===== src/rtl/fetch_unit.sv =====
// Instruction-fetch stage: owns the program counter, fetches words over a req/ready
// handshake and presents instr/pc/pc_plus4 to decode, honouring redirects and stalls.
module fetch_unit #(
    parameter logic [31:0] RESET_PC  = 32'h0000_0000,
    parameter logic [31:0] NOP_INSTR = 32'h0000_0013
) (
    input  logic        clk,
    input  logic        reset,
    output logic        imem_req,
    output logic [31:0] imem_addr,
    input  logic        imem_ready,
    input  logic [31:0] imem_rdata,
    input  logic        stall,
    input  logic        redirect,
    input  logic [31:0] redirect_target,
    output logic [31:0] instr,
    output logic [6:0]  opcode,
    output logic [31:0] pc,
    output logic [31:0] pc_plus4,
    output logic        instr_valid
);

    typedef enum logic [1:0] {BOOT, FETCH, VALID} state_t;

    state_t      state;
    state_t      state_next;
    logic [31:0] fetch_pc;
    logic [31:0] pend_target;
    logic        drop;
    logic [31:0] redirect_pc;

    assign redirect_pc = redirect_target & ~32'h0000_0003;

    // A response is only accepted when no redirect is pending or arriving with it.
    always_comb begin
        state_next = state;
        case (state)
            BOOT:    state_next = FETCH;
            FETCH:   if (imem_ready && !drop && !redirect) state_next = VALID;
            VALID:   if (redirect || !stall) state_next = FETCH;
            default: state_next = BOOT;
        endcase
    end

    always_ff @(posedge clk or posedge reset) begin
        if (reset) begin
            state       <= BOOT;
            fetch_pc    <= RESET_PC;
            pend_target <= RESET_PC;
            drop        <= 1'b0;
            instr       <= NOP_INSTR;
            pc          <= RESET_PC;
            pc_plus4    <= RESET_PC + 32'd4;
        end else begin
            state <= state_next;
            case (state)
                FETCH: begin
                    if (imem_ready) begin
                        if (redirect) begin
                            fetch_pc <= redirect_pc;
                            drop     <= 1'b0;
                        end else if (drop) begin
                            fetch_pc <= pend_target;
                            drop     <= 1'b0;
                        end else begin
                            instr    <= imem_rdata;
                            pc       <= fetch_pc;
                            pc_plus4 <= fetch_pc + 32'd4;
                        end
                    end else if (redirect) begin
                        // Request cannot be aborted; remember where to go once it returns.
                        drop        <= 1'b1;
                        pend_target <= redirect_pc;
                    end
                end
                VALID: begin
                    if (redirect) begin
                        fetch_pc <= redirect_pc;
                        instr    <= NOP_INSTR;
                    end else if (!stall) begin
                        fetch_pc <= pc_plus4;
                        instr    <= NOP_INSTR;
                    end
                end
                default: ;
            endcase
        end
    end

    assign imem_req    = (state == FETCH);
    assign imem_addr   = fetch_pc;
    assign instr_valid = (state == VALID);
    // Forcing opcode to zero steers the control unit into its inert default case.
    assign opcode      = instr_valid ? instr[6:0] : 7'b000_0000;

endmodule

===== config.mk =====
export PLATFORM = asap7
export DESIGN_NAME = fetch_unit
export DESIGN_NICKNAME = d
export VERILOG_FILES = /design/src/rtl/fetch_unit.sv
export SDC_FILE = /design/constraint.sdc
export NUM_CORES = 1
export LEC_CHECK = 0
export ABC_AREA = 1
export BUFFER_PORTS_ARGS = -buffer_cell BUFx2_ASAP7_75t_R
export CORE_UTILIZATION = 50
export CORNER = BC
export DETAILED_ROUTE_END_ITERATION = 16
export PLACE_DENSITY = 0.82
export RECOVER_POWER = 25
export SYNTH_ARGS = -nofsm -noshare
export SYNTH_HDL_FRONTEND = slang
export SYNTH_SLANG_ARGS = --single-unit

===== constraint.sdc =====
# times in ps, capacitances in fF
create_clock -name clk -period 750 [get_ports clk]
set_clock_uncertainty 20 [all_clocks]
set_input_delay 225 -clock clk [delete_from_list [all_inputs] [get_ports clk]]
set_output_delay 225 -clock clk [all_outputs]
set_load 0.5 [all_outputs]

==> summary.md, run 1 <==
| Metric | Value |
|---|---|
| Final core utilization | 0.610 |
| Hpwl dp | 2080 um |
| Internal power | 1100 uW |
| Vias/cell | 6.54 |
| Total die area | 338 um^2 |
| Drt wl/cell | 1.99 um |
| P_leak | 0.0737 uW |
| WS Path Type | reg -> out |
| Post-Route WL | 2960 um |
| Area Overhead vs Synth | 20.0% |
| Worst Path Arrival | 286 ps |
| Final setup vio count | 0 |
| Setup crit end kind | output pin |
| Root Buffer | BUFx4 |
| Warnings from Yosys | 1 |
| Hold Path Class | reg -> reg |
| Yosys top cell area share | 0.449 |
| CTS-repair resized insts | 0 |
| Buffers on Ports | 203 |
| Worst IR Drop VDD | 3560 uV |
| Synthesized cell area | 134 um^2 |
| Type of element launching the critical path | flop |
| Largest net degree at the start of global routing | 93 |
| Top cell type by total area after synthesis | DFFASRHQNx1 |
| First-pass GRT wire length | 4710 um |
| Max-slew violation count | 0 |
| Vias | 9742 |
| Largest cells by area after synthesis | DFFASRHQNx1 (45%), NOR2x1 (11%), AO21x1 (8.4%), INVx1 (6.4%), NAND2x1 (5.0%) |
| Ratio of cells with drive above 1 in the final layout | 0.234 |
| Total gr overflow | 0 |
| DRT iter0 DRCs | 299 |
| Post-synthesis register bit count | 159 |
| CTS Buffer Depth | 2 |
| Layout Nets | 1426 |
| Die Span Y | 18.4 um |
| Worst Path Required | 505 ps |
| Router iterations before antenna repair | 4 |
| CTS Buf Count | 17 |
| Vias in the first global route | 9311 |
| Die W | 18.4 um |
| Fmax achieved | 1.88 GHz |
| Cells after Synth | 1026 |
| Clock sink count | 159 |
| PD cells | 11500 nW/um^2 |
| Setup bufs post-CTS | 0 |
| RSZ-0062 raised after global routing | false |
| Status | finished, final reports clean |
| Slew HR | 0.233 |
| Final period util | 0.708 |
| Max-cap violations | 0 |
| Worst Max-Slew Pin Slew | 246 ps |
| Net Sw Frac | 0.408 |
| Register area share after synthesis | 0.449 |
| Clk pwr share | 0.164 |
| Initial core utilization | 0.508 |
| Total Neg Setup Slack | 0 ps |
| Yosys cell types | 28 |
| Hold buffer count at CTS | 0 |
| Combinational share of power | 0.474 |
| Most common cell in the netlist | INVx1 |
| Final Hold Fails | 0 |
| Post-route DRC | 0 |
| Crit-path max FO | 38 |
| Worst-Skew Late Latency | 64 ps |
| Core Footprint | 264 um^2 |
| Remaining antenna violation count after routing | 0 |
| Gpl congestion | 0.575 |
| Pwr Total | 1860 uW |
| Worst setup margin | 219 ps |
| Sequential power share | 0.362 |
| Top_reg_cell synth | DFFASRHQNx1 |
| Ports | 206 |
| Net switching power | 758 uW |
| FFs w/ async S/R, synth | 1.00 |
| CTS H-tree lvls | 4 |
| Syn Area/Cell | 0.131 um^2 |
| Dpl ws | 205 ps |
| Hold WS | 18.1 ps |
| Row cnt | 60 |
| Clock-pin slew on the worst setup and hold paths | 16 ps |
| TritonCTS clock tree | built |
| Number of diodes | 0 |
| Global Route Usage Sum | 0.106 |
| Most frequent cells after synthesis | INVx1 (196), NOR2x1 (162), DFFASRHQNx1 (159) |
| Tmin final | 531 ps |
==> metrics by stage <==
step / cell area [um^2] / std cells
2_1_floorplan: 141 / 1184
3_3_place_gp: 155 / 1457
3_5_place_dp: 155 / 1458
4_1_cts: 161 / 1490
5_1_grt: 161 / 1490
6_report: 161 / 1490
==> layout make-up <==
| cell class | count | area [um^2] |
|---|---|---|
| clock inverters | 13 | 2.46 |
| flip-flops and latches | 159 | 60.3 |
| clock buffers | 19 | 3.78 |
| repair buffers | 212 | 15.7 |
| inverters | 201 | 8.86 |
| tie cells | 159 | 6.95 |
| well taps | 120 | 3.50 |
| fillers | 1467 | 103 |
| multi-input cells | 607 | 59.6 |
==> power groups by stage <==
stage | Combinational [uW] | Sequential [uW] | Clock (uW)
CTS | 887 | 673 | 305
floorplan | 693 | 669 | 0
detailed placement | 883 | 679 | 0
global route | 929 | 683 | 315
global placement | 871 | 678 | 0
finish | 882 | 674 | 304
==> path summary, 6_finish.rpt <==
check / startpoint / slack [ps] / cells past startpoint / to
min reg2reg: instr[28]$_DFFE_PP0P_ / 18 / 1 / instr[28]$_DFFE_PP0P_
max: state[0]$_DFFE_PP0P_ / 219 / 3 / instr_valid
min in group asynchronous: reset / 203 / 2 / instr[14]$_DFFE_PP0P_
max in group asynchronous: reset / 324 / 3 / pc_plus4[2]$_DFFE_PP1P_
max reg2reg: state[0]$_DFFE_PP0P_ / 332 / 7 / imem_addr[13]$_DFFE_PP0P_
min: instr[28]$_DFFE_PP0P_ / 18 / 1 / instr[28]$_DFFE_PP0P_
==> cell usage in the layout, fill, tap and decap left out <==
| cell | Yosys | layout |
|---|---|---|
| BUFx8 | 0 | 1 |
| OR4x1 | 32 | 32 |
| AND3x1 | 32 | 32 |
| AND4x1 | 2 | 2 |
| OA21x2 | 4 | 4 |
| XOR2x2 | 13 | 13 |
| OR2x2 | 10 | 10 |
| TIEHIx1 | 1 | 159 |
| BUFx3 | 8 | 5 |
| INVx1 | 196 | 196 |
| BUFx4 | 0 | 1 |
| INVx5 | 0 | 6 |
| NAND2x1 | 77 | 77 |
| NOR2x2 | 23 | 23 |
| INVx4 | 0 | 1 |
| AO22x1 | 1 | 1 |
| NOR2x1 | 162 | 162 |
| BUFx12 | 0 | 1 |
| BUFx6f | 6 | 2 |
| BUFx10 | 0 | 16 |
| NAND3x1 | 8 | 8 |
| BUFx2 | 39 | 205 |
| INVx3 | 0 | 1 |
| OR3x1 | 1 | 1 |
| CKINVDCx5p33 | 0 | 2 |
| DFFASRHQNx1 | 159 | 159 |
| AO21x1 | 129 | 129 |
| AND2x4 | 3 | 3 |
| AND2x2 | 16 | 16 |
| OAI21x1 | 45 | 45 |
| OAI22x1 | 3 | 3 |
| INVx2 | 5 | 5 |
| AOI21x1 | 44 | 44 |
| NAND2x2 | 2 | 2 |
| CKINVDCx6p67 | 0 | 3 |
==> state kept, by name, indices dropped and copies added, names as in the netlist <==
| name | cells |
|---|---|
| drop | 1 |
| imem_addr | 32 |
| instr | 32 |
| pc | 32 |
| pc_plus4 | 30 |
| pend_target | 30 |
| state | 2 |
==> worst max-delay path, cell delays in order (launching register included) <==
cell and delay (ps):
DFFASRHQNx1 60, NAND2x2 51, INVx2 54, BUFx2 33
==> cells by family after synthesis <==
group,Yosys count,share of synthesized area
compound gates,226,0.169
xor+xnor,13,0.0155
buf+inv,259,0.107
flops,159,0.449
other cells,1,0.000326
simple gates,368,0.260
==> metal layers <==
layer  global-route usage  routed length [um]  vias up
M1                      -                   -     3671
M2                  0.238                1030     5300
M3                  0.216                1460      639
M4                 0.0425                 365      132
M5                 0.0266                 105        0
M6                      0                   0        0
M7                      0                   0        -
Power figures use the tool's default switching activity.
==> inputs of run 2 (changes only) <==
==> constraint.sdc (replaced) <==
# times in ps, capacitances in fF
create_clock -name clk -period 510 [get_ports clk]
set_clock_uncertainty 20 [all_clocks]
set_input_delay 153 -clock clk [delete_from_list [all_inputs] [get_ports clk]]
set_output_delay 153 -clock clk [all_outputs]
set_load 0.5 [all_outputs]
==> summary.md, run 2 (synthesis results as in run 1) <==
| Metric | Value |
|---|---|
| Type of element launching the critical path | flop |
| Worst Path Required | 337 ps |
| Die Span Y | 18.4 um |
| Initial core utilization | 0.508 |
| First-pass GRT wire length | 4620 um |
| Tmin final | 416 ps |
| Clock sink count | 159 |
| Hpwl dp | 2130 um |
| Most common cell after layout, fill and taps aside | BUFx2 |
| Global Route Usage Sum | 0.105 |
| Worst Path Arrival | 243 ps |
| Worst IR Drop VDD | 5600 uV |
| CTS H-tree lvls | 4 |
| Ports | 206 |
| Core Footprint | 264 um^2 |
| Worst Max-Slew Pin Slew | 457 ps |
| DRT iter0 DRCs | 201 |
| Layout Nets | 1432 |
| Fmax achieved | 2.40 GHz |
| Buffers on Ports | 203 |
| TritonCTS clock tree | built |
| FF-to-FF Start | state[0]$_DFFE_PP0P_ |
| R2r worst-path depth | 8 |
| Root Buffer | BUFx4 |
| Max-slew violation count | 71 |
| Internal power | 1610 uW |
| Slew HR | -0.427 |
| RSZ-0062 raised after global routing | false |
| Number of diodes | 0 |
| Area Overhead vs Synth | 19.8% |
| Fillers | 1412 |
| Max-cap violations | 1 |
| Post-Route WL | 2950 um |
| Total gr overflow | 0 |
| Hold depth | 1 |
| CTS Buffer Depth | 2 |
| Multi-input logic area | 59.6 um^2 |
| Final setup vio count | 0 |
| Vias in the first global route | 9091 |
| Combinational share of power | 0.477 |
| Reg area | 60.3 um^2 |
| Largest net degree at the start of global routing | 93 |
| Crit-path max FO | 38 |
| Row cnt | 60 |
| R2R Path End | imem_addr[10]$_DFFE_PP0P_ |
| Vias/cell | 6.50 |
| Drt wl/cell | 1.97 um |
| Sequential power share | 0.366 |
| Setup crit end kind | output pin |
| Final Hold Fails | 0 |
| Setup bufs post-CTS | 0 |
| Failing checks | max-capacitance violations, max-slew violations |
| Clock-pin slew on the worst setup and hold paths | 17 ps |
| CTS-repair resized insts | 0 |
| Ratio of cells with drive above 1 in the final layout | 0.237 |
| Hold buffer count at CTS | 0 |
| Hold Path Class | reg -> reg |
| Most frequent cells in the layout | BUFx2 (207), INVx1 (196), NOR2x1 (162), DFFASRHQNx1 (159), TIEHIx1 (159) |
| Clk pwr share | 0.157 |
| Post-route DRC | 0 |
| Flop2flop setup slack | 118 ps |
| Vias | 9717 |
| Gpl congestion | 0.570 |
| Total Neg Setup Slack | 0 ps |
| Net Sw Frac | 0.406 |
| Net switching power | 1100 uW |
| Status | finished, violations left |
| Hold WS | 18.4 ps |
| Remaining antenna violation count after routing | 0 |
| Total die area | 338 um^2 |
| Router iterations before antenna repair | 4 |
| PD cells | 16900 nW/um^2 |
| CTS Buf Count | 17 |
| Die W | 18.4 um |
| Hold path endpoint | instr[28]$_DFFE_PP0P_ |
| Worst-Skew Late Latency | 67 ps |
| WS Path Type | reg -> out |
| Worst hold path startpoint | instr[28]$_DFFE_PP0P_ |
| P_leak | 0.0741 uW |
| Final period util | 0.815 |
run 2: routing by layer:
layer / vias up / GRT usage / wire length (um)
M1: 3683 / - / -
M2: 5267 / 0.231 / 1010
M3: 647 / 0.214 / 1480
M4: 120 / 0.0418 / 349
M5: 0 / 0.0299 / 109
M6: 0 / 0 / 0
M7: - / 0 / 0
run 2: worst max path at each step:
stage,from,endpoint,slack [ps],cells after the start
floorplan,reset,instr[0]$_DFFE_PP1P_,126,1
global placement,redirect,instr[0]$_DFFE_PP1P_,99,7
detailed placement,redirect,instr[0]$_DFFE_PP1P_,95,7
CTS,state[0]$_DFFE_PP0P_,opcode[2],94,3
global route,state[0]$_DFFE_PP0P_,opcode[2],86,3
finish,state[0]$_DFFE_PP0P_,opcode[1],94,3
run 2: final cells by class:
class | count | area share
multi-input combinational | 607 | 0.371
inverter | 201 | 0.0551
tap | 120 | 0.0218
sequential | 159 | 0.375
clock inverter | 13 | 0.0104
timing repair buffer | 218 | 0.101
clock buffer | 19 | 0.0228
tie | 159 | 0.0432
run 2: power by group through the flow:
| stage | combinational [uW] | sequential, uW | clock (uW) |
|---|---|---|---|
| detailed placement | 1300 | 1000 | 0 |
| CTS | 1300 | 992 | 427 |
| global route | 1370 | 1010 | 443 |
| finish | 1300 | 994 | 425 |
| global placement | 1280 | 997 | 0 |
| floorplan | 1020 | 980 | 0 |
run 2: per-stage QoR:
stage,total power [uW],utilization,area (um^2),std cells,worst slack [ps]
2_1_floorplan,2000,-,141,1184,126
3_3_place_gp,2280,0.589,156,1464,99.4
3_5_place_dp,2300,0.589,156,1464,95.5
4_1_cts,2720,0.610,161,1496,94.4
5_1_grt,2820,0.609,161,1496,86.3
6_report,2720,0.609,161,1496,94.1
run 2: worst max-delay path: stages, from the launching register on:
cell and delay [ps]:
DFFASRHQNx1 61, NAND2x2 73, NOR2x1 17, BUFx2 18
==> inputs of run 3 (changes only) <==
==> constraint.sdc (replaced) <==
# times in ps, capacitances in fF
create_clock -name clk -period 390 [get_ports clk]
set_clock_uncertainty 20 [all_clocks]
set_input_delay 117 -clock clk [delete_from_list [all_inputs] [get_ports clk]]
set_output_delay 117 -clock clk [all_outputs]
set_load 0.5 [all_outputs]
==> summary.md, run 3 (synthesis results as in run 1) <==
| Metric | Value |
|---|---|
| Total die area | 338 um^2 |
| Total gr overflow | 0 |
| First-pass GRT wire length | 4650 um |
| DRT iter0 DRCs | 224 |
| Vias in the first global route | 9248 |
| Global Route Usage Sum | 0.106 |
| Most frequent cells in the layout | BUFx2 (205), INVx1 (196), NOR2x1 (162), DFFASRHQNx1 (159), TIEHIx1 (159) |
| Core Footprint | 264 um^2 |
| Crit-path cells | BUFx2 -> INVx1 -> BUFx2 |
| Max-slew violation count | 0 |
| WS Path Type | in -> async |
| CTS Buffer Depth | 2 |
| Hold depth | 1 |
| Status | finished, final reports clean |
| Gpl congestion | 0.592 |
| Die W | 18.4 um |
| Top cell by count, worst path | BUFx2 |
| FF-to-FF Start | state[0]$_DFFE_PP0P_ |
| Clock sink count | 159 |
| Worst setup margin | 33.9 ps |
| Final Hold Fails | 0 |
| Layout Nets | 1434 |
| Type of element launching the critical path | input pin |
| Fmax achieved | 2.81 GHz |
| CP top delay family | buffers and inverters |
| Crit-path max FO | 83 |
| Row cnt | 60 |
| Post-Route WL | 2940 um |
| Setup bufs post-CTS | 0 |
| Slowest-stage cell, CP | BUFx2 |
| Flop2flop setup slack | 94 ps |
| Ratio of cells with drive above 1 in the final layout | 0.238 |
| Die Span Y | 18.4 um |
| R2r worst-path depth | 7 |
| Fillers | 1393 |
| PD cells | 22000 nW/um^2 |
| Clock-pin slew on the worst setup and hold paths | 15 ps |
| Max-cap violations | 0 |
| Router iterations before antenna repair | 4 |
| TritonCTS clock tree | built |
| CP bufs+invs | 3 |
| Worst IR Drop VDD | 6440 uV |
| Post-route DRC | 0 |
| Worst Path Required | 453 ps |
| Root Buffer | BUFx4 |
| Hold buffer count at CTS | 0 |
| Initial core utilization | 0.508 |
| Buffers on Ports | 203 |
| CTS-repair resized insts | 0 |
| Hold path endpoint | instr[15]$_DFFE_PP0P_ |
| CTS Buf Count | 17 |
| Max stage delay on crit path | 134 ps |
| Final period util | 0.913 |
| Vias | 9793 |
| Worst-Skew Late Latency | 64 ps |
| Area Overhead vs Synth | 20.9% |
| Setup crit end kind | asynchronous set/reset pin |
| Remaining antenna violation count after routing | 0 |
| Worst Max-Slew Pin Slew | 291 ps |
| Vias/cell | 6.54 |
| Drt wl/cell | 1.96 um |
| Slew HR | 0.0901 |
| Number of diodes | 0 |
| Worst hold path startpoint | instr[15]$_DFFE_PP0P_ |
| Hpwl dp | 2130 um |
| RSZ-0062 raised after global routing | false |
| Most common cell after layout, fill and taps aside | BUFx2 |
| Worst Path Arrival | 419 ps |
| Final setup vio count | 0 |
| R2R Path End | imem_addr[31]$_DFFE_PP0P_ |
| P_leak | 0.0752 uW |
| Total Neg Setup Slack | 0 ps |
| Hold Path Class | reg -> reg |
| Dpl ws | 37.5 ps |
| Largest net degree at the start of global routing | 93 |
| CTS H-tree lvls | 4 |
| Ports | 206 |
| Tmin final | 356 ps |
==> run 3: stage by stage <==
step	instances	power (uW)	hold WS, ps	utilization	instance area [um^2]
after floorplan	1184	2610	16.3	-	141
after global placement	1466	2990	17.8	0.593	157
after detailed placement	1466	3010	17.6	0.593	157
after CTS	1498	3580	18.4	0.616	163
after global routing	1498	3690	19.5	0.614	162
final	1498	3570	18.0	0.614	162
==> run 3: how the worst max path moves through the flow <==
stage	slack, ps	end	cells after the start	startpoint
2_1_floorplan	42	instr[0]$_DFFE_PP1P_	1	reset
3_3_place_gp	41	pc_plus4[31]$_DFFE_PP0P_	8	redirect
3_5_place_dp	37	pc_plus4[31]$_DFFE_PP0P_	8	redirect
4_1_cts	33	instr_valid	3	state[0]$_DFFE_PP0P_
5_1_grt	28	instr_valid	3	state[0]$_DFFE_PP0P_
6_report	34	pc_plus4[19]$_DFFE_PP0P_	3	reset
==> run 3: worst reg2reg max path: stages, from the launching register on <==
cell         delay [ps]
DFFASRHQNx1          61
NAND2x2              53
INVx2                21
AOI21x1              19
AND2x2               39
BUFx3                39
NOR2x2               19
AOI21x1              10
==> run 3: cell type report <==
class                      instances  area [um^2]  share of cell area
timing repair buffer             220         17.0               0.104
clock inverter                    14         2.49              0.0154
sequential                       159         60.3               0.371
tap                              120         3.50              0.0216
tie                              159         6.95              0.0429
inverter                         201         8.86              0.0546
clock buffer                      18         3.60              0.0222
multi-input combinational        607         59.6               0.367
==> run 3: power by group <==
group	total, uW	internal (uW)	switching, uW
sequential	1290	1050	242
clock	570	287	282
combinational	1700	770	932
total	3570	2110	1460
==> run 3: routing by layer <==
| layer | vias up | global-route usage | routed length [um] |
|---|---|---|---|
| M1 | 3687 | - | - |
| M2 | 5317 | 0.234 | 1010 |
| M3 | 658 | 0.211 | 1440 |
| M4 | 131 | 0.0409 | 367 |
| M5 | 0 | 0.0341 | 127 |
| M6 | 0 | 0 | 0 |
| M7 | - | 0 | 0 |
